This run uses the ASAP7 PDK with modified .lib files. The gates' delay, capacitance and power values were changed, so the results differ from those of the original ASAP7. The other PDK files (.lef, .gds, wire RC) are unchanged.

<file path="config.mk">
export PLATFORM = asap7
export DESIGN_NAME = radix_stream_parser
export DESIGN_NICKNAME = d
export VERILOG_FILES = /design/src/rtl/radix_parser_pkg.sv /design/src/rtl/char_to_digit.sv /design/src/rtl/radix_stream_parser.sv
export SDC_FILE = /design/constraint.sdc
export NUM_CORES = 1
export LEC_CHECK = 0
export BUFFER_PORTS_ARGS = -buffer_cell BUFx4_ASAP7_75t_R
export CAP_MARGIN = 15
export CORE_MARGIN = 1.5
export CORE_UTILIZATION = 55
export CORNER = TC
export CTS_BUF_LIST = BUFx8_ASAP7_75t_R
export CTS_CLUSTER_DIAMETER = 50
export DETAILED_ROUTE_END_ITERATION = 7
export PLACE_DENSITY = 0.85
export RECOVER_POWER = 50
export SLEW_MARGIN = 40
export SYNTH_ARGS = -nofsm -noshare
export SYNTH_HDL_FRONTEND = slang
export SYNTH_HIERARCHICAL = 1
export SYNTH_MINIMUM_KEEP_SIZE = 0
export SYNTH_SLANG_ARGS = --single-unit
export TC_NLDM_LIB_FILES = /design/modified/asap7sc7p5t_AO_RVT_TT_nldm_211120.lib /design/modified/asap7sc7p5t_INVBUF_RVT_TT_nldm_220122.lib /design/modified/asap7sc7p5t_OA_RVT_TT_nldm_211120.lib /design/modified/asap7sc7p5t_SIMPLE_RVT_TT_nldm_211120.lib /design/modified/asap7sc7p5t_SEQ_RVT_TT_nldm_220123.lib
</file>
<file path="constraint.sdc">
# times in ps, capacitances in fF
create_clock -name clk -period 690 [get_ports clk]
set_input_delay 69 -clock clk [delete_from_list [all_inputs] [get_ports clk]]
set_output_delay 69 -clock clk [all_outputs]
set_load 1 [all_outputs]
</file>
<file path="src/rtl/radix_parser_pkg.sv">
// Shared constants and types for the radix stream parser.
//   - ASCII codes for digit ranges and legal field terminators
//   - FSM state encoding
//   - radix select encodings (radix_dec input / latched radix)
package radix_parser_pkg;

  localparam logic [7:0] CH_0     = 8'h30;
  localparam logic [7:0] CH_9     = 8'h39;
  localparam logic [7:0] CH_A     = 8'h41;
  localparam logic [7:0] CH_F     = 8'h46;
  localparam logic [7:0] CH_a     = 8'h61;
  localparam logic [7:0] CH_f     = 8'h66;
  localparam logic [7:0] CH_COMMA = 8'h2C;
  localparam logic [7:0] CH_STAR  = 8'h2A;
  localparam logic [7:0] CH_CR    = 8'h0D;
  localparam logic [7:0] CH_LF    = 8'h0A;

  typedef enum logic [1:0] {
    IDLE  = 2'd0,
    ACCUM = 2'd1,
    HOLD  = 2'd2
  } state_t;

  localparam logic RADIX_HEX = 1'b0;
  localparam logic RADIX_DEC = 1'b1;

endpackage

</file>
<file path="src/rtl/char_to_digit.sv">
// Combinational ASCII character classifier.
//   in_char       : ASCII character (B bits)
//   radix_dec     : 0 = hex (letters a-f / A-F are digits), 1 = decimal
//   is_digit      : character is a digit in the selected radix
//   value         : digit value 0..15 (0 when not a digit)
//   is_legal_term : character is ',', '*', CR or LF
module char_to_digit
  import radix_parser_pkg::*;
#(
  parameter int B = 8
) (
  input  logic [B-1:0] in_char,
  input  logic         radix_dec,
  output logic         is_digit,
  output logic [3:0]   value,
  output logic         is_legal_term
);

  always_comb begin
    is_digit = 1'b0;
    value    = 4'd0;
    if (in_char >= B'(CH_0) && in_char <= B'(CH_9)) begin
      is_digit = 1'b1;
      value    = 4'(in_char - B'(CH_0));
    end else if (radix_dec == RADIX_HEX && in_char >= B'(CH_A) && in_char <= B'(CH_F)) begin
      is_digit = 1'b1;
      value    = 4'(in_char - B'(CH_A) + B'(10));
    end else if (radix_dec == RADIX_HEX && in_char >= B'(CH_a) && in_char <= B'(CH_f)) begin
      is_digit = 1'b1;
      value    = 4'(in_char - B'(CH_a) + B'(10));
    end
  end

  assign is_legal_term = (in_char == B'(CH_COMMA)) || (in_char == B'(CH_STAR)) ||
                         (in_char == B'(CH_CR))    || (in_char == B'(CH_LF));

endmodule

</file>
<file path="src/rtl/radix_stream_parser.sv">
// Character-serial hex/decimal field parser for the NMEA character stream.
// Accumulates digits into an L*B-bit value; the first non-digit ends the
// field and the result is held until the downstream handshake.
//   clk, rst_n   : clock, async active-low reset
//   flush        : synchronous abort back to IDLE (highest priority)
//   radix_dec    : radix for the next field, latched on its first character
//   in_valid/in_ready/in_char : character input handshake
//   out_valid/out_ready       : result handshake
//   num, digit_count, overflow, bad_char : field result and flags
//
// state | meaning
// IDLE  | waiting for the first character of a field
// ACCUM | at least one digit taken, accumulating
// HOLD  | result presented, waiting for out_ready
module radix_stream_parser
  import radix_parser_pkg::*;
#(
  parameter int B  = 8,
  parameter int L  = 4,
  parameter int CW = 8
) (
  input  logic           clk,
  input  logic           rst_n,
  input  logic           flush,
  input  logic           radix_dec,
  input  logic           in_valid,
  output logic           in_ready,
  input  logic [B-1:0]   in_char,
  output logic           out_valid,
  input  logic           out_ready,
  output logic [L*B-1:0] num,
  output logic [CW-1:0]  digit_count,
  output logic           overflow,
  output logic           bad_char
);

  localparam int W = L * B;
  localparam logic [CW-1:0] CNT_MAX = '1;

  state_t        state_q, state_d;
  logic [W-1:0]  acc_q;
  logic [CW-1:0] cnt_q;
  logic          ovf_q;
  logic          radix_q;

  logic          radix_eff;
  logic          is_digit;
  logic [3:0]    digit_val;
  logic          is_legal_term;
  logic          accept;
  logic [W+3:0]  acc_ext;
  logic [W+3:0]  prod;

  assign in_ready  = (state_q != HOLD) && !flush;
  assign out_valid = (state_q == HOLD);
  assign accept    = in_valid && in_ready;

  // The first character of a field is classified with the live radix input;
  // later characters use the radix latched with that first digit.
  assign radix_eff = (state_q == IDLE) ? radix_dec : radix_q;

  char_to_digit #(.B(B)) u_char_to_digit (
    .in_char       (in_char),
    .radix_dec     (radix_eff),
    .is_digit      (is_digit),
    .value         (digit_val),
    .is_legal_term (is_legal_term)
  );

  // Four guard bits hold the carry-out of one step for both x10 and x16.
  assign acc_ext = {4'b0, acc_q};
  assign prod    = ((radix_q == RADIX_DEC) ? ((acc_ext << 3) + (acc_ext << 1))
                                           : (acc_ext << 4))
                 + (W + 4)'(digit_val);

  always_ff @(posedge clk or negedge rst_n) begin
    if (!rst_n) state_q <= IDLE;
    else        state_q <= state_d;
  end

  always_comb begin
    state_d = state_q;
    if (flush) begin
      state_d = IDLE;
    end else begin
      case (state_q)
        IDLE:    if (accept) state_d = is_digit ? ACCUM : HOLD;
        ACCUM:   if (accept && !is_digit) state_d = HOLD;
        HOLD:    if (out_ready) state_d = IDLE;
        default: state_d = IDLE;
      endcase
    end
  end

  always_ff @(posedge clk or negedge rst_n) begin
    if (!rst_n) begin
      acc_q       <= '0;
      cnt_q       <= '0;
      ovf_q       <= 1'b0;
      radix_q     <= RADIX_HEX;
      num         <= '0;
      digit_count <= '0;
      overflow    <= 1'b0;
      bad_char    <= 1'b0;
    end else if (flush) begin
      acc_q <= '0;
      cnt_q <= '0;
      ovf_q <= 1'b0;
    end else begin
      case (state_q)
        IDLE: begin
          if (accept) begin
            if (is_digit) begin
              acc_q   <= W'(digit_val);
              cnt_q   <= CW'(1);
              ovf_q   <= 1'b0;
              radix_q <= radix_dec;
            end else begin
              num         <= '0;
              digit_count <= '0;
              overflow    <= 1'b0;
              bad_char    <= !is_legal_term;
            end
          end
        end
        ACCUM: begin
          if (accept) begin
            if (is_digit) begin
              acc_q <= prod[W-1:0];
              if (prod[W+3:W] != 4'd0) ovf_q <= 1'b1;
              if (cnt_q != CNT_MAX) cnt_q <= cnt_q + CW'(1);
            end else begin
              num         <= acc_q;
              digit_count <= cnt_q;
              overflow    <= ovf_q;
              bad_char    <= !is_legal_term;
            end
          end
        end
        HOLD: begin
          if (out_ready) begin
            acc_q <= '0;
            cnt_q <= '0;
            ovf_q <= 1'b0;
          end
        end
        default: begin
          acc_q <= '0;
          cnt_q <= '0;
          ovf_q <= 1'b0;
        end
      endcase
    end
  end

endmodule

</file>
<file path="asap7_excerpts/config.mk">
# Excerpt of asap7/config.mk
# The design's config.mk overrides what is set with ?=.
export DONT_USE_CELLS          = *x1p*_ASAP7* *xp*_ASAP7*
export DONT_USE_CELLS          += SDF* ICG*
export IO_PLACER_H             ?= M4
export IO_PLACER_V             ?= M5
export PLACE_DENSITY ?= 0.60
export MIN_ROUTING_LAYER       ?= M2
export MIN_CLK_ROUTING_LAYER   ?= M4
export MAX_ROUTING_LAYER       ?= M7
</file>
<file path="asap7_excerpts/tech.lef">
# Excerpt of asap7/lef/asap7_tech_1x_201209.lef
LAYER M2
  TYPE ROUTING ;
  DIRECTION HORIZONTAL ;
  WIDTH 0.018 ;
  PITCH 0.045 0.036 ;
END M2
LAYER M3
  TYPE ROUTING ;
  DIRECTION VERTICAL ;
  PITCH 0.036 ;
  WIDTH 0.018 ;
END M3
LAYER M4
  TYPE ROUTING ;
  DIRECTION HORIZONTAL ;
  PITCH 0.048 ;
  WIDTH 0.024 ;
END M4
LAYER M5
  TYPE ROUTING ;
  DIRECTION VERTICAL ;
  PITCH 0.048 ;
  WIDTH 0.024 ;
END M5
LAYER M6
  TYPE ROUTING ;
  DIRECTION HORIZONTAL ;
  PITCH 0.064 ;
  WIDTH 0.032 ;
END M6
LAYER M7
  TYPE ROUTING ;
  DIRECTION VERTICAL ;
  PITCH 0.064 ;
  WIDTH 0.032 ;
  TYPE ROUTING ;
  DIRECTION VERTICAL ;
END M7
# Excerpt of asap7/lef/asap7sc7p5t_28_R_1x_220121a.lef
SITE asap7sc7p5t
  CLASS CORE ;
  SIZE 0.054 BY 0.270 ;
END asap7sc7p5t
</file>
<file path="asap7_excerpts/setRC.tcl">
# Excerpt of asap7/setRC.tcl
# Resistance in kohm and capacitance in fF, per um of wire. Final timing uses extracted values instead.
set_layer_rc -layer M2 -resistance 4.62311E-02 -capacitance 1.84542E-01
set_layer_rc -layer M3 -resistance 3.63251E-02 -capacitance 1.53955E-01
set_layer_rc -layer M4 -resistance 2.03083E-02 -capacitance 1.89434E-01
set_layer_rc -layer M5 -resistance 1.93005E-02 -capacitance 1.71593E-01
set_layer_rc -layer M6 -resistance 1.18619E-02 -capacitance 1.76146E-01
set_layer_rc -layer M7 -resistance 1.25311E-02 -capacitance 1.47030E-01
set_wire_rc -signal -resistance 3.23151E-02 -capacitance 1.73323E-01
set_wire_rc -clock -resistance 5.13971E-02 -capacitance 1.44549E-01
</file>
<file path="asap7_excerpts/modified/cells.lib">
/* Modified .lib (not the original ASAP7 values) */
/* Excerpt of the modified library that the flow read. It holds, for a selection of cell families,
   the type with the most total area after synthesis (run 1). It also covers part of the worst setup
   path after layout (run 1). Some of that path's arcs have their delay table, with only the index
   points near the path's slews and loads. Where several tables fit an arc's edges, the slowest sets
   its delay; tables that set no delay on this path are left out. Further tables are examples, with
   their first few index points only. Units and nominal conditions, the same in each file, are given
   once. Everything else is left out. */
/* /design/modified/asap7sc7p5t_AO_RVT_TT_nldm_211120.lib (modified) */
library (asap7sc7p5t_AO_RVT_TT_nldm_211120) {
  delay_model : table_lookup;
  capacitive_load_unit (1,ff);
  leakage_power_unit : "1pW";
  time_unit : "1ps";
  voltage_unit : "1V";
  input_threshold_pct_fall : 50;
  input_threshold_pct_rise : 50;
  nom_voltage : 0.7;
  output_threshold_pct_fall : 50;
  output_threshold_pct_rise : 50;
  slew_lower_threshold_pct_fall : 10;
  slew_lower_threshold_pct_rise : 10;
  slew_upper_threshold_pct_fall : 90;
  slew_upper_threshold_pct_rise : 90;
  lu_table_template (delay_template_7x7_x1) {
    variable_1 : input_net_transition;
    variable_2 : total_output_net_capacitance;
  }
  power_lut_template (power_template_7x7_x1) {
    variable_1 : input_transition_time;
    variable_2 : total_output_net_capacitance;
  }
  cell (AO21x1_ASAP7_75t_R) {
    area : 0.08748;
    leakage_power () {
      value : 241.453;
    }
    pin (Y) {
      direction : output;
      function : "(A1 * A2) + (B)";
      internal_power () {
        related_pin : "B";
        when : "(!A1 * !A2)";
        rise_power (power_template_7x7_x1) {
          index_1 ("5, 10");
          index_2 ("0.72, 1.44");
          values ( \
            "0.0656968, 0.0683319", \
            "0.0629928, 0.065479" \
          );
        }
      }
    }
    pin (A1) {
      direction : input;
      capacitance : 0.589387;
    }
    pin (A2) {
      direction : input;
      capacitance : 0.604221;
    }
    pin (B) {
      direction : input;
      capacitance : 0.604981;
    }
  }
  cell (AO221x1_ASAP7_75t_R) {
    area : 0.1458;
    pin (Y) {
      direction : output;
      function : "(A1 * A2) + (B1 * B2) + (C)";
      timing () {
        related_pin : "C";
        timing_sense : positive_unate;
        timing_type : combinational;
        when : "(A1 * !A2 * !B1 * !B2)";
        cell_rise (delay_template_7x7_x1) {
          index_1 ("10, 20, 40");
          index_2 ("1.44, 2.88");
          values ( \
            "17.5436, 22.1364", \
            "20.1191, 24.7094", \
            "24.4865, 29.1189" \
          );
        }
      }
    }
    pin (A1) {
      direction : input;
      capacitance : 0.500225;
    }
    pin (A2) {
      direction : input;
      capacitance : 0.463862;
    }
    pin (B1) {
      direction : input;
      capacitance : 0.548906;
    }
    pin (B2) {
      direction : input;
      capacitance : 0.514051;
    }
    pin (C) {
      direction : input;
      capacitance : 0.510557;
    }
  }
}
/* /design/modified/asap7sc7p5t_INVBUF_RVT_TT_nldm_220122.lib (modified) */
library (asap7sc7p5t_INVBUF_RVT_TT_nldm_211120) {
  lu_table_template (delay_template_7x7_x1) {
    variable_1 : input_net_transition;
    variable_2 : total_output_net_capacitance;
  }
  cell (BUFx2_ASAP7_75t_R) {
    area : 0.0729;
    leakage_power () {
      value : 192.361;
    }
    pin (Y) {
      direction : output;
      function : "A";
      timing () {
        related_pin : "A";
        timing_sense : positive_unate;
        timing_type : combinational;
        cell_rise (delay_template_7x7_x1) {
          index_1 ("5, 10, 20");
          index_2 ("1.44, 2.88, 5.76");
          values ( \
            "14.5682, 17.4205, 22.5603", \
            "16.0975, 18.8898, 24.1238", \
            "18.8765, 21.6878, 26.8048" \
          );
        }
      }
    }
    pin (A) {
      direction : input;
      capacitance : 0.764019;
    }
  }
  cell (INVx1_ASAP7_75t_R) {
    area : 0.04374;
    leakage_power () {
      value : 122.781;
    }
    pin (Y) {
      direction : output;
      function : "!A";
      timing () {
        related_pin : "A";
        timing_sense : negative_unate;
        timing_type : combinational;
        cell_fall (delay_template_7x7_x1) {
          index_1 ("40, 80, 160");
          index_2 ("2.88, 5.76");
          values ( \
            "16.9624, 24.1838", \
            "22.9057, 32.5283", \
            "30.6122, 43.9725" \
          );
        }
      }
    }
    pin (A) {
      direction : input;
      capacitance : 0.663323;
    }
  }
}
/* /design/modified/asap7sc7p5t_OA_RVT_TT_nldm_211120.lib (modified) */
library (asap7sc7p5t_OA_RVT_TT_nldm_211120) {
  lu_table_template (delay_template_7x7_x1) {
    variable_1 : input_net_transition;
    variable_2 : total_output_net_capacitance;
  }
  cell (OA211x2_ASAP7_75t_R) {
    area : 0.11664;
    pin (Y) {
      direction : output;
      function : "(A1 * B * C) + (A2 * B * C)";
      timing () {
        related_pin : "B";
        timing_sense : positive_unate;
        timing_type : combinational;
        when : "(A1 * !A2 * C)";
        cell_rise (delay_template_7x7_x1) {
          index_1 ("5, 10, 20, 40");
          index_2 ("2.88, 5.76, 11.52");
          values ( \
            "22.6505, 27.7011, 36.6191", \
            "23.5802, 28.6335, 37.5529", \
            "25.3247, 30.3731, 39.296", \
            "28.7174, 33.7945, 42.7337" \
          );
        }
      }
    }
    pin (A1) {
      direction : input;
      capacitance : 0.746781;
    }
    pin (A2) {
      direction : input;
      capacitance : 0.790869;
    }
    pin (B) {
      direction : input;
      capacitance : 0.602532;
    }
    pin (C) {
      direction : input;
      capacitance : 0.618815;
    }
  }
  cell (OAI21x1_ASAP7_75t_R) {
    area : 0.11664;
    leakage_power () {
      value : 233.942;
    }
    pin (Y) {
      direction : output;
      function : "(!A1 * !A2) + (!B)";
    }
    pin (A1) {
      direction : input;
      capacitance : 1.70197;
    }
    pin (A2) {
      direction : input;
      capacitance : 1.45732;
    }
    pin (B) {
      direction : input;
      capacitance : 1.91356;
    }
  }
}
/* /design/modified/asap7sc7p5t_SIMPLE_RVT_TT_nldm_211120.lib (modified) */
library (asap7sc7p5t_SIMPLE_RVT_TT_nldm_211120) {
  lu_table_template (delay_template_7x7_x1) {
    variable_1 : input_net_transition;
    variable_2 : total_output_net_capacitance;
  }
  power_lut_template (power_template_7x7_x1) {
    variable_1 : input_transition_time;
    variable_2 : total_output_net_capacitance;
  }
  cell (AND3x1_ASAP7_75t_R) {
    area : 0.08748;
    leakage_power () {
      value : 130.988;
    }
    pin (Y) {
      direction : output;
      function : "(A * B * C)";
    }
    pin (A) {
      direction : input;
      capacitance : 0.813862;
    }
    pin (B) {
      direction : input;
      capacitance : 0.763161;
    }
    pin (C) {
      direction : input;
      capacitance : 0.76216;
    }
  }
  cell (AND5x2_ASAP7_75t_R) {
    area : 0.2916;
    pin (Y) {
      direction : output;
      function : "(A * B * C * D * E)";
      timing () {
        related_pin : "E";
        timing_sense : positive_unate;
        timing_type : combinational;
        cell_rise (delay_template_7x7_x1) {
          index_1 ("20, 40, 80, 160");
          index_2 ("5.76, 11.52, 23.04");
          values ( \
            "44.2754, 55.3009, 75.2623", \
            "46.8155, 57.8343, 77.7925", \
            "50.5212, 61.6557, 81.7144", \
            "55.4421, 66.7382, 86.9266" \
          );
        }
      }
    }
    pin (A) {
      direction : input;
      capacitance : 1.37643;
    }
    pin (B) {
      direction : input;
      capacitance : 1.30958;
    }
    pin (C) {
      direction : input;
      capacitance : 1.34939;
    }
    pin (D) {
      direction : input;
      capacitance : 1.30771;
    }
    pin (E) {
      direction : input;
      capacitance : 1.29021;
    }
  }
  cell (FAx1_ASAP7_75t_R) {
    area : 0.20412;
    pin (CON) {
      direction : output;
      function : "(!A * !B) + (!A * !CI) + (!B * !CI)";
    }
    pin (SN) {
      direction : output;
      function : "(A * B * !CI) + (A * !B * CI) + (!A * B * CI) + (!A * !B * !CI)";
      timing () {
        related_pin : "CON";
        timing_sense : negative_unate;
        timing_type : combinational_fall;
        when : "(A * B * !CI)";
        cell_fall (delay_template_7x7_x1) {
          index_1 ("80, 160, 320");
          index_2 ("1.44, 2.88, 5.76");
          values ( \
            "32.0757, 43.1061, 60.4526", \
            "41.9578, 57.3565, 80.7126", \
            "54.2161, 75.2152, 107.545" \
          );
        }
      }
    }
    pin (A) {
      direction : input;
      capacitance : 2.13754;
    }
    pin (B) {
      direction : input;
      capacitance : 2.33615;
    }
    pin (CI) {
      direction : input;
      capacitance : 1.74852;
    }
  }
  cell (MAJx2_ASAP7_75t_R) {
    area : 0.13122;
    leakage_power () {
      value : 287.096;
    }
    pin (Y) {
      direction : output;
      function : "(A * B) + (A * C) + (B * C)";
    }
    pin (A) {
      direction : input;
      capacitance : 0.699213;
    }
    pin (B) {
      direction : input;
      capacitance : 1.31942;
    }
    pin (C) {
      direction : input;
      capacitance : 1.12204;
    }
  }
  cell (NAND2x1_ASAP7_75t_R) {
    area : 0.08748;
    leakage_power () {
      value : 145.977;
    }
    pin (Y) {
      direction : output;
      function : "(!A) + (!B)";
      timing () {
        related_pin : "A";
        timing_sense : negative_unate;
        timing_type : combinational;
        cell_rise (delay_template_7x7_x1) {
          index_1 ("5, 10");
          index_2 ("0.72, 1.44");
          values ( \
            "8.19791, 10.5396", \
            "9.55307, 11.9717" \
          );
        }
      }
    }
    pin (A) {
      direction : input;
      capacitance : 1.21793;
    }
    pin (B) {
      direction : input;
      capacitance : 1.21811;
    }
  }
  cell (NOR2x1_ASAP7_75t_R) {
    area : 0.08748;
    leakage_power () {
      value : 215.825;
    }
    pin (Y) {
      direction : output;
      function : "(!A * !B)";
      timing () {
        related_pin : "B";
        timing_sense : negative_unate;
        timing_type : combinational;
        cell_rise (delay_template_7x7_x1) {
          index_1 ("20, 40, 80");
          index_2 ("1.44, 2.88");
          values ( \
            "17.4077, 23.7853", \
            "22.4553, 30.6467", \
            "28.9938, 39.9309" \
          );
        }
      }
    }
    pin (A) {
      direction : input;
      capacitance : 1.30177;
    }
    pin (B) {
      direction : input;
      capacitance : 1.32233;
    }
  }
  cell (OR3x1_ASAP7_75t_R) {
    area : 0.08748;
    leakage_power () {
      value : 181.767;
    }
    pin (Y) {
      direction : output;
      function : "(A) + (B) + (C)";
      timing () {
        related_pin : "A";
        timing_sense : positive_unate;
        timing_type : combinational;
        cell_rise (delay_template_7x7_x1) {
          index_1 ("5, 10, 20");
          index_2 ("0.72, 1.44");
          values ( \
            "14.5021, 17.8378", \
            "16.3286, 19.658", \
            "19.4624, 22.7999" \
          );
        }
      }
      internal_power () {
        related_pin : "C";
        rise_power (power_template_7x7_x1) {
          index_1 ("5, 10, 20");
          index_2 ("0.72, 1.44");
          values ( \
            "0.0656869, 0.0684352", \
            "0.063265, 0.0659622", \
            "0.0607442, 0.0628532" \
          );
        }
      }
    }
    pin (A) {
      direction : input;
      capacitance : 0.615169;
    }
    pin (B) {
      direction : input;
      capacitance : 0.575184;
    }
    pin (C) {
      direction : input;
      capacitance : 0.575482;
    }
  }
  cell (TIEHIx1_ASAP7_75t_R) {
    area : 0.04374;
    leakage_power () {
      value : 1.85889;
    }
    pin (H) {
      direction : output;
      function : "1";
    }
  }
  cell (XNOR2x2_ASAP7_75t_R) {
    area : 0.16038;
    leakage_power () {
      value : 366.632;
    }
    pin (Y) {
      direction : output;
      function : "(A * B) + (!A * !B)";
    }
    pin (A) {
      direction : input;
      capacitance : 1.02129;
    }
    pin (B) {
      direction : input;
      capacitance : 0.987365;
    }
  }
  cell (XOR2x1_ASAP7_75t_R) {
    area : 0.17496;
    pin (Y) {
      direction : output;
      function : "(A * !B) + (!A * B)";
      timing () {
        related_pin : "B";
        timing_sense : positive_unate;
        timing_type : combinational;
        when : "!A";
        cell_rise (delay_template_7x7_x1) {
          index_1 ("5, 10, 20");
          index_2 ("0.72, 1.44");
          values ( \
            "19.9203, 23.143", \
            "21.5962, 24.7801", \
            "24.527, 27.7541" \
          );
        }
      }
    }
    pin (A) {
      direction : input;
      capacitance : 1.59495;
    }
    pin (B) {
      direction : input;
      capacitance : 1.59871;
    }
  }
}
/* /design/modified/asap7sc7p5t_SEQ_RVT_TT_nldm_220123.lib (modified) */
library (asap7sc7p5t_SEQ_RVT_TT_nldm_220123) {
  lu_table_template (delay_template_7x7) {
    variable_1 : input_net_transition;
    variable_2 : total_output_net_capacitance;
  }
  power_lut_template (passive_power_template_7x1) {
    variable_1 : input_transition_time;
  }
  cell (DFFASRHQNx1_ASAP7_75t_R) {
    area : 0.37908;
    leakage_power () {
      value : 504.971;
    }
    pin (QN) {
      direction : output;
      function : "IQN";
      timing () {
        related_pin : "CLK";
        timing_sense : non_unate;
        timing_type : rising_edge;
        cell_rise (delay_template_7x7) {
          index_1 ("10, 20");
          index_2 ("11.52, 23.04");
          values ( \
            "81.9913, 117.874", \
            "84.6269, 120.388" \
          );
        }
      }
    }
    pin (CLK) {
      direction : input;
      capacitance : 0.555479;
      internal_power () {
        when : "(!D * !RESETN * !SETN * !QN)";
        rise_power (passive_power_template_7x1) {
          index_1 ("5, 10");
          values ( \
            "0.312406, 0.309006" \
          );
        }
      }
    }
    pin (D) {
      direction : input;
      capacitance : 0.674015;
    }
    pin (RESETN) {
      direction : input;
      capacitance : 0.887748;
    }
    pin (SETN) {
      direction : input;
      capacitance : 1.29534;
    }
    ff (IQN,IQNN) {
      clear : "!SETN";
      clocked_on : "CLK";
      next_state : "!D";
      preset : "!RESETN";
    }
  }
}
</file>
# results with the modified .lib
# Cells and area after synthesis (run 1), for the excerpt's cell types
[synth_cell_usage]
columns = ["lib_cell", "n", "total_area_um2"]
rows = [
  ["DFFASRHQNx1", 86, 32.601],
  ["OR3x1", 102, 8.923],
  ["AO21x1", 97, 8.486],
  ["OAI21x1", 66, 7.698],
  ["XNOR2x2", 41, 6.576],
  ["BUFx2", 61, 4.447],
  ["INVx1", 96, 4.199],
  ["NAND2x1", 47, 4.112],
  ["AND3x1", 46, 4.024],
  ["AO221x1", 20, 2.916],
  ["NOR2x1", 29, 2.537],
  ["OA211x2", 21, 2.449],
  ["MAJx2", 6, 0.787],
  ["AND5x2", 2, 0.583],
  ["FAx1", 2, 0.408],
  ["XOR2x1", 2, 0.350],
  ["TIEHIx1", 1, 0.044],
  ["other types (32)", 284, 35.473],
  ["total", 1009, 126.613],
]

# Slew, load and delay along the final worst setup path (run 1)
# With extracted wires. A load is pins plus wire; the timer also models wire resistance, so a delay can differ from the table's value at that load.
[layout_path_start]
path_kind = "reg2reg"
launch_clock_arrival_ps = 51.8
[layout_path_arcs]
columns = ["lib_cell", "pins", "edge_in_out", "wire_delay_in_ps", "in_slew_ps", "fanout", "output_load_fF", "cell_delay_ps", "out_arrival_ps"]
rows = [
  ["DFFASRHQNx1", "CLK -> QN", "rise -> rise", 0.0, 17.9, 13, 11.70, 84.0, 135.8],
  ["INVx1", "A -> Y", "rise -> fall", 1.0, 91.5, 3, 4.27, 28.7, 165.5],
  ["FAx1", "B -> CON", "fall -> rise", 0.4, 35.6, 4, 4.06, 59.4, 225.4],
  ["FAx1", "CON -> SN", "rise -> fall", 0.0, 94.8, 1, 1.48, 34.2, 259.6],
  ["NOR2x1", "B -> Y", "fall -> rise", 0.1, 51.0, 3, 2.03, 27.9, 287.6],
  ["AND3x1", "C -> Y", "rise -> rise", 0.1, 40.0, 1, 0.60, 23.8, 311.4],
  ["AO221x1", "C -> Y", "rise -> rise", 0.0, 10.8, 2, 1.73, 18.6, 330.1],
  ["OA211x2", "C -> Y", "rise -> rise", 0.1, 17.3, 6, 6.26, 30.1, 360.3],
  ["AND5x2", "C -> Y", "rise -> rise", 0.9, 26.4, 3, 2.78, 38.3, 399.4],
  ["AND5x1", "C -> Y", "rise -> rise", 0.3, 18.9, 1, 0.76, 34.8, 434.5],
  ["OA211x2", "B -> Y", "rise -> rise", 0.1, 14.1, 9, 9.72, 34.7, 469.3],
  ["AND5x2", "E -> Y", "rise -> rise", 1.8, 40.0, 9, 10.49, 54.9, 526.0],
  ["AND3x1", "C -> Y", "rise -> rise", 1.4, 49.8, 1, 1.77, 29.6, 557.0],
  ["XOR2x1", "B -> Y", "rise -> rise", 0.2, 18.9, 1, 0.93, 25.1, 582.3],
  ["AO22x2", "B2 -> Y", "rise -> rise", 0.1, 19.5, 1, 0.73, 18.5, 600.9],
]
[layout_capture]
arrival_ps = 600.9
required_ps = 728.6
setup_slack_ps = 127.7

# results with the modified .lib
==> results of run 1 <==
==> through the flow <==
step           hold WS (ps)  std cells
3_3_place_gp           45.7       1196
6_report               31.8       1215
3_5_place_dp           45.9       1199
4_1_cts                27.9       1215
5_1_grt                33.8       1215
2_1_floorplan          44.6       1094
==> how the worst max path moves through the flow <==
| stage | to |
|---|---|
| after detailed placement | acc_q[31] |
| after floorplan | acc_q[31] |
| after CTS | acc_q[31] |
| after global placement | acc_q[31] |
| after global routing | acc_q[31] |
| final | acc_q[31] |
==> layout make-up <==
class,count,share of cell area [%]
Clock inverter,7,0.702
Sequential cell,86,23.8
Clock buffer,9,1.15
Tie cell,86,2.75
Inverter,96,3.06
Tap cell,110,2.34
Timing Repair Buffer,66,4.88
Multi-Input combinational cell,755,61.3
==> per-layer routing <==
metal  up-vias  GRT usage [%]  routed length [um]
M7           -          0.156                   4
M6           2              0                   0
M5           2           2.17                  61
M4          81           1.44                 270
M3         743           21.7                1480
M2        5695           23.0                 969
M1        3724              -                   -
==> worst max-delay path, delay by kind of cell (launching register included) <==
family          cells  cell delay, ps
simple gates        6             209
compound gates      4             102
fa+ha+maj           1              94
xor+xnor            1              25
flops               1              84
buf+inv             1              29
==> synthesized netlist by cell type (3+ instances only) <==
| cell type | count | share of area [%] |
|---|---|---|
| OAI22x1 | 11 | 1.3 |
| NAND2x1 | 47 | 3.2 |
| XOR2x2 | 27 | 3.4 |
| BUFx6f | 3 | 0.35 |
| AOI221x1 | 4 | 0.64 |
| OR2x2 | 12 | 0.83 |
| DFFASRHQNx1 | 86 | 26 |
| OR4x1 | 17 | 1.4 |
| INVx1 | 96 | 3.3 |
| OA21x2 | 35 | 2.8 |
| AND4x1 | 9 | 0.73 |
| AND4x2 | 7 | 0.64 |
| AND2x2 | 41 | 2.8 |
| AO31x2 | 3 | 0.55 |
| AOI211x1 | 8 | 1.1 |
| OA211x2 | 21 | 1.9 |
| AND3x1 | 46 | 3.2 |
| OA22x2 | 3 | 0.35 |
| AOI21x1 | 13 | 1.2 |
| XNOR2x2 | 41 | 5.2 |
| AOI22x1 | 11 | 1.3 |
| MAJx2 | 6 | 0.62 |
| OR3x1 | 102 | 7.0 |
| OAI21x1 | 66 | 6.1 |
| AO221x1 | 20 | 2.3 |
| NAND3x1 | 3 | 0.38 |
| NOR3x1 | 8 | 1.0 |
| AO22x1 | 31 | 3.2 |
| NOR2x1 | 29 | 2.0 |
| BUFx3 | 3 | 0.21 |
| BUFx2 | 61 | 3.5 |
| AO21x1 | 97 | 6.7 |
| AO32x1 | 17 | 1.6 |
==> flip-flops by register name, summed over array words and instances (netlist names) <==
register / cells
acc_q: 32
num: 32
cnt_q: 8
digit_count: 8
state_q: 2
bad_char: 1
overflow: 1
ovf_q: 1
radix_q: 1
==> power by group through the flow <==
| stage | clock network [mW] | logic [mW] | registers (mW) |
|---|---|---|---|
| 2_1_floorplan | 0 | 0.107 | 0.105 |
| 3_3_place_gp | 0 | 0.115 | 0.106 |
| 3_5_place_dp | 0 | 0.118 | 0.106 |
| 4_1_cts | 0.125 | 0.119 | 0.103 |
| 5_1_grt | 0.129 | 0.123 | 0.103 |
| 6_report | 0.124 | 0.118 | 0.103 |
==> cells by family (layout without fill, tap and decap cells) <==
group / Yosys count / in the layout
AO/OA/AOI/OAI: 347 / 347
flip-flops: 86 / 86
other: 1 / 86
adder cells (fa/ha/maj): 8 / 8
buffers and inverters: 167 / 178
XOR/XNOR: 71 / 71
AND/OR/NAND/NOR: 329 / 329
==> impl_metrics.toml, run 1 <==
[logic_synthesis]
synth-xor-area-share_pct = 9.03
synth_comb_area_leader = "compound AO/OA/AOI/OAI gates"
yosysSeqAreaShare_pct = 25.7
synth-compound-area-share_pct = 32.1
yosys.area_share.simple_pct = 24.3
yosys_warnings = 33
synthArstFlopShare_pct = 100
yosysUniqueCellTypes = 49
syn_area_um2 = 127
synth.avg_cell_area_um2 = 0.125
synth-adder-area-share_pct = 0.944
synth_seq_cells = 86
synthCells = 1009
synth-main-ff-cell = "DFFASRHQNx1"

[drt]
drtPass1Iterations = 4
routed_wl_mm = 2.79
drc = 0
via_count = 10200
drtIter0Drc = 364
ant_nets = 0
vias_per_cell = 8.43
wl_per_cell_um = 2.29

[power_and_ir_drop]
finalPower_uw = 345
p_clk_share_pct = 35.8
internal_power_uw = 188
ir_drop_mv = 1.66
p_leak_nw = 200
p_comb_share_pct = 34.3
sw_frac_of_total_pct = 45.5
p_switching_uw = 157
cellPowerDensity_mw_per_mm2 = 2520
p_seq_share_pct = 29.9

[clock_network]
numCtsBuffers = 9
ctsHoldBuffers = 0
ctsRootBufferMaster = "BUFx8"
htreeDepth = 3
path_clk_slew_ps = 19
cts_resized = 0
cts.sinks = 86
postCtsSetupRepairBufs = 0
clockBufferDepth = 2
cts_tree = "done"
insertion_delay_ps = 54

[global_route]
grt_pass1_wl_mm = 4.37
overflow = 0
grt_max_degree = 78
track_usage_pct = 10.0
grt_pass1_vias = 8899

[setup_path]
arrival_ps = 601
start_kind = "flop"
crit_start = "acc_q[3]"
critPathRequiredTime_ps = 729
max_stage_delay_ps = 94
path_cells = "INVx1 > FAx1 > NOR2x1 > AND3x1 > AO221x1 > OA211x2 > AND5x2 > AND5x1 > OA211x2 > AND5x2 > AND3x1 > XOR2x1 > AO22x2"
end_kind = "flop"
r2r_end = "acc_q[31]"
r2r-start = "acc_q[3]"
crit_fanout = 13
crit_path_top_delay_cell = "FAx1"
r2r_cells = 13
worstSetupPathType = "reg -> reg"
r2r_slack_ps = 128

[placement]
postPlaceCellArea_um2 = 135
gp_congestion = 0.631
dp_slack_ps = 135
dpl.hpwl_mm = 2.05
io_buffers = 57

[finish]
regArea_um2 = 32.6
final_net_count = 1116
layout_commonest_cell = "OR3x1"
areaGrowthSynthToFinish_pct = 8.22
num_antenna_cells = 0
nFillCells = 1201
multiInputGateArea_um2 = 84.0
layout-drive-gt1-share_pct = 26.2
layout_common_cells = "OR3x1 (102), AO21x1 (97), INVx1 (96)"
utilization_pct = 61.0
final_design_area_no_fill_um2 = 137

[floorplan]
die_w_um = 18.2
start_util_pct = 56.4
die_h_um = 18.2
coreArea_um2 = 225
num_rows = 55
num_io_pins = 58
die_area_um2 = 330

[timing]
finalSetupViolations = 0
clock_skew_ps = 5.89
hold_viol_final = 0
worst_slew_pin_slew_ps = 203
max_freq_ghz = 1.78
post-route-period-util_pct = 81.5
period_minus_slack_ps = 562
rsz0062_at_grt = "no"
slew_viol_final = 0
setup_tns_ps = 0
worst_slack_ps = 128
max_slew_margin_pct = 36.5

[run]
drv_cap = 0

[min_path]
min_path_type = "in -> async"

[outcome]
outcome = "completed"
(Power assumes the default switching activity.)
==> run 2: changes to the inputs <==
--- a/config.mk
+++ b/config.mk
@@ -5,6 +5,7 @@
 export SDC_FILE = /design/constraint.sdc
 export NUM_CORES = 1
 export LEC_CHECK = 0
+export ABC_AREA = 1
 export BUFFER_PORTS_ARGS = -buffer_cell BUFx4_ASAP7_75t_R
 export CAP_MARGIN = 15
 export CORE_MARGIN = 1.5
@@ -13,7 +14,7 @@
 export CTS_BUF_LIST = BUFx8_ASAP7_75t_R
 export CTS_CLUSTER_DIAMETER = 50
 export DETAILED_ROUTE_END_ITERATION = 7
-export PLACE_DENSITY = 0.85
+export PLACE_DENSITY = 0.82
 export RECOVER_POWER = 50
 export SLEW_MARGIN = 40
 export SYNTH_ARGS = -nofsm -noshare
==> constraint.sdc (replaced) <==
# times in ps, capacitances in fF
create_clock -name clk -period 532 [get_ports clk]
set_input_delay 53.2 -clock clk [delete_from_list [all_inputs] [get_ports clk]]
set_output_delay 53.2 -clock clk [all_outputs]
set_load 1 [all_outputs]
# results with the modified .lib
==> impl_metrics.toml, run 2 <==
[global_route]
grt_pass1_wl_mm = 4.62
grt_pass1_vias = 9443
overflow = 0
track_usage_pct = 10.2
grt_max_degree = 47

[finish]
multiInputGateArea_um2 = 84.8
final_net_count = 1356
areaGrowthSynthToFinish_pct = 10.5
final_design_area_no_fill_um2 = 146
utilization_pct = 62.4
num_antenna_cells = 0
layout_commonest_cell = "NAND2x1"
regArea_um2 = 32.6
layout_common_cells = "NAND2x1 (250), INVx1 (245), AOI21x1 (99)"
nFillCells = 1239
layout-drive-gt1-share_pct = 16.1
top_regs = "acc_q x32, num x32"

[clock_network]
postCtsSetupRepairBufs = 0
htreeDepth = 3
path_clk_slew_ps = 19
cts_resized = 0
numCtsBuffers = 9
clockBufferDepth = 2
cts.sinks = 86
cts_tree = "done"
ctsHoldBuffers = 0
ctsRootBufferMaster = "BUFx8"
insertion_delay_ps = 50

[setup_path]
crit_fanout = 5
worstSetupPathType = "reg -> reg"
end_kind = "flop"
arrival_ps = 544
start_kind = "flop"
r2r-start = "state_q[0]"
r2r_end = "acc_q[25]"
max_stage_delay_ps = 64
critPathRequiredTime_ps = 568
crit_path_top_delay_cell = "DFFASRHQNx1"
critical_path.top_delay_family = "simple AND/OR/NAND/NOR gates"
critPathBufInv = 6
r2r_cells = 27
r2r_slack_ps = 24

[timing]
finalSetupViolations = 0
max_freq_ghz = 1.97
rsz0062_at_grt = "no"
post-route-period-util_pct = 95.6
period_minus_slack_ps = 508
slew_viol_final = 0
worst_slew_pin_slew_ps = 152
worst_slack_ps = 23.7
clock_skew_ps = 4.30
hold_viol_final = 0
max_slew_margin_pct = 52.4

[power_and_ir_drop]
finalPower_uw = 407
cellPowerDensity_mw_per_mm2 = 2800
p_leak_nw = 223
ir_drop_mv = 2.20

[drt]
drtIter0Drc = 148
ant_nets = 0
drtPass1Iterations = 4
vias_per_cell = 7.11
drc = 0
wl_per_cell_um = 1.99
routed_wl_mm = 2.91
via_count = 10400

[logic_synthesis]
yosys.area.top_type = "DFFASRHQNx1"
syn_area_um2 = 132
synth_area_leaders = "DFFASRHQNx1 (25%), NAND2x1 (17%), AOI21x1 (8.8%), INVx1 (8.2%), OAI21x1 (6.4%)"
yosysSeqAreaShare_pct = 24.8
yosysTopAreaCellShare_pct = 24.8
synthCells = 1208
yosysMostFrequentCell = "NAND2x1"
yosys_warnings = 33
synth_common_cells = "NAND2x1 (251), INVx1 (246), AOI21x1 (99)"
yosysUniqueCellTypes = 46
synth_seq_cells = 86
synth.avg_cell_area_um2 = 0.109
synthArstFlopShare_pct = 100
synth-main-ff-cell = "DFFASRHQNx1"

[min_path]
min_path_type = "in -> async"

[placement]
io_buffers = 57
dp_slack_ps = 35.0
postPlaceCellArea_um2 = 144
gp_congestion = 0.619
dpl.hpwl_mm = 2.36

[floorplan]
die_w_um = 18.5
die_area_um2 = 341
num_rows = 56
start_util_pct = 56.4
die_h_um = 18.5
num_io_pins = 58
coreArea_um2 = 234

[run]
drv_cap = 0

[outcome]
outcome = "completed"
-- run 2: cell type report --
type	count	share of cell area (%)
Tie cell	86	2.58
Tap cell	112	2.24
Multi-Input combinational cell	827	58.2
Clock buffer	9	1.08
Clock inverter	7	0.651
Inverter	262	8.09
Timing Repair Buffer	68	4.74
Sequential cell	86	22.4
-- run 2: worst register-to-register path: cells and delay by family, from the launching register on --
family | cells | stage delay (ps)
AOI/OAI and AO/OA | 10 | 155
buffers and inverters | 6 | 64
DFF | 1 | 64
and+or+nand+nor | 11 | 212
-- run 2: routing by layer --
metal | vias to the layer above | wire length [um] | track usage [%]
M7 | - | 0 | 0
M6 | 0 | 0 | 0
M5 | 0 | 79 | 1.91
M4 | 74 | 300 | 1.80
M3 | 669 | 1560 | 23.0
M2 | 5584 | 961 | 22.2
M1 | 4032 | - | -
-- run 2: how the worst max path moves through the flow --
stage / from / endpoint / slack [ps] / cells after the start
floorplan: radix_q / acc_q[25] / -5 / 30
global route: state_q[0] / acc_q[25] / 7 / 27
global placement: state_q[0] / acc_q[25] / 47 / 27
CTS: state_q[0] / acc_q[25] / 30 / 27
detailed placement: state_q[0] / acc_q[25] / 35 / 27
finish: state_q[0] / acc_q[25] / 24 / 27
-- run 2: cell families (layout without fill, tap and decap cells) --
| kind of cell | count (synthesis) | after routing | share of synthesized area, % |
|---|---|---|---|
| compound gates | 349 | 349 | 30.3 |
| flops | 86 | 86 | 24.8 |
| buf+inv | 294 | 346 | 10.9 |
| simple gates | 462 | 462 | 32.1 |
| fa+ha+maj | 6 | 6 | 0.708 |
| xor+xnor | 10 | 10 | 1.24 |
| other cells | 1 | 86 | 0.0332 |
-- run 2: where the power goes --
part           internal [mW]  switching, mW
Sequential             0.131        0.00530
Combinational         0.0264         0.0873
Clock                 0.0658         0.0911
-- run 2: stage by stage --
step	TNS (ps)	hold slack, ps	cells
2_1_floorplan	-10.2	36.7	1293
3_3_place_gp	0	47.4	1439
3_5_place_dp	0	47.6	1441
4_1_cts	0	15.3	1457
5_1_grt	0	19.3	1457
6_report	0	18.5	1457
==> run 3: changes to the inputs <==
--- a/config.mk
+++ b/config.mk
@@ -6,7 +6,7 @@
 export NUM_CORES = 1
 export LEC_CHECK = 0
 export ABC_AREA = 1
-export BUFFER_PORTS_ARGS = -buffer_cell BUFx4_ASAP7_75t_R
+export BUFFER_PORTS_ARGS = -buffer_cell BUFx2_ASAP7_75t_R
 export CAP_MARGIN = 15
 export CORE_MARGIN = 1.5
 export CORE_UTILIZATION = 55
# results with the modified .lib
==> impl_metrics.toml, run 3 (synthesized netlist as in run 2, its figures left out) <==
[drt]
drc = 0
m2_length_um = 985
drtPass1Iterations = 4
ant_nets = 0
wl_m4_um = 298
drtIter0Drc = 182
dr_wl_m3_mm = 1.54
vias_per_cell = 7.13
routed_wl_mm = 2.89
via_count = 10400
wl_per_cell_um = 1.98

[floorplan]
num_rows = 56
die_area_um2 = 341
num_io_pins = 58
coreArea_um2 = 234
die_h_um = 18.5
start_util_pct = 56.4
die_w_um = 18.5

[setup_path]
end_kind = "flop"
crit_fanout = 5
start_kind = "flop"
r2r-start = "state_q[0]"
critPathRequiredTime_ps = 568
crit_start = "state_q[0]"
r2r_end = "acc_q[25]"
r2r_cells = 27
arrival_ps = 541
worstSetupPathType = "reg -> reg"
cp-endpoint = "acc_q[25]"
r2r_slack_ps = 27

[timing]
slew_viol_final = 0
max_slew_margin_pct = 54.1
hold_viol_final = 0
period_minus_slack_ps = 505
post-route-period-util_pct = 95.0
setup_tns_ps = 0
clock_skew_ps = 3.88
max_freq_ghz = 1.98
worst_slew_pin_slew_ps = 147
rsz0062_at_grt = "no"
finalSetupViolations = 0
hold_ws_ps = 8.17

[placement]
io_buffers = 57
postPlaceCellArea_um2 = 142
dpl.hpwl_mm = 2.35
gp_congestion = 0.625

[finish]
final_net_count = 1358
layout_common_cells = "NAND2x1 (250), INVx1 (245), AOI21x1 (99)"
layout-drive-gt1-share_pct = 16.3
utilization_pct = 61.9
layout_commonest_cell = "NAND2x1"
areaGrowthSynthToFinish_pct = 9.65
top_regs = "acc_q x32, num x32"
num_antenna_cells = 0
final_design_area_no_fill_um2 = 144

[clock_network]
ctsRootBufferMaster = "BUFx8"
insertion_delay_ps = 50
htreeDepth = 3
clockBufferDepth = 2
ctsHoldBuffers = 0
cts.sinks = 86
cts_resized = 0
cts_tree = "done"
postCtsSetupRepairBufs = 0
path_clk_slew_ps = 18
numCtsBuffers = 9

[global_route]
grt_pass1_vias = 9529
overflow = 0
grt_pass1_wl_mm = 4.65
track_usage_pct = 10.2
grt_max_degree = 47

[power_and_ir_drop]
ir_drop_mv = 2.07
cellPowerDensity_mw_per_mm2 = 2810
p_leak_nw = 216

[outcome]
outcome = "completed"

[min_path]
min_path_type = "in -> async"

[run]
drv_cap = 0
==> run 3: final cells by class <==
| cell class | count | area (um^2) |
|---|---|---|
| Inverter | 262 | 11.8 |
| Tie cell | 86 | 3.76 |
| Tap cell | 112 | 3.27 |
| Timing Repair Buffer | 70 | 5.31 |
| Clock buffer | 9 | 1.57 |
| Clock inverter | 7 | 1.36 |
| Multi-Input combinational cell | 827 | 84.8 |
| Sequential cell | 86 | 32.6 |
| Fill cell | 1231 | 89.1 |
==> run 3: worst min path at each step <==
| stage | slack [ps] | to | startpoint |
|---|---|---|---|
| 2_1_floorplan | 37 | acc_q[0] | rst_n |
| 3_3_place_gp | 47 | overflow | overflow |
| 3_5_place_dp | 47 | ovf_q | ovf_q |
| 4_1_cts | 4 | acc_q[31] | rst_n |
| 5_1_grt | 8 | acc_q[29] | rst_n |
| 6_report | 8 | acc_q[31] | rst_n |
==> run 3: critical path, stage by stage, from the launching register on <==
cell and delay (ps):
DFFASRHQNx1 64, NAND2x1 21, NAND2x2 13, OA21x2 17
INVx2 5, NAND3x1 17, NOR2x2 19, AOI21x1 18
AOI21x1 13, NAND2x1 18, INVx1 15, AOI21x1 16
AOI21x1 12, NAND2x1 17, AOI21x1 16, NAND2x2 20
AOI211x1 16, NAND3x1 35, INVx2 14, AND3x1 20
NAND2x1 18, INVx1 10, NAND2x1 10, INVx2 11
AO21x2 24, OAI21x1 8, AOI22x1 8, INVx1 8
==> run 3: power by group <==
| part | internal, mW | total [mW] | switching [mW] |
|---|---|---|---|
| Combinational | 0.0245 | 0.113 | 0.0880 |
| Sequential | 0.131 | 0.136 | 0.00443 |
| Clock | 0.0658 | 0.158 | 0.0919 |
| Total | 0.222 | 0.406 | 0.184 |
==> run 3: through the flow <==
| step | setup WS (ps) | total power, mW | std cells |
|---|---|---|---|
| floorplan | -5.38 | 0.244 | 1293 |
| global placement | 46.1 | 0.250 | 1441 |
| detailed placement | 36.6 | 0.252 | 1443 |
| CTS | 31.6 | 0.406 | 1459 |
| global route | 8.66 | 0.417 | 1459 |
| finish | 26.7 | 0.406 | 1459 |
==> run 3: metal layers <==
| metal | vias to the layer above | GRT usage, % | part of all wire (%) |
|---|---|---|---|
| M7 | - | 0 | 0 |
| M6 | 0 | 0 | 0 |
| M5 | 0 | 1.39 | 2.2 |
| M4 | 69 | 2.01 | 10 |
| M3 | 625 | 22.7 | 53 |
| M2 | 5670 | 22.8 | 34 |
| M1 | 4036 | - | - |
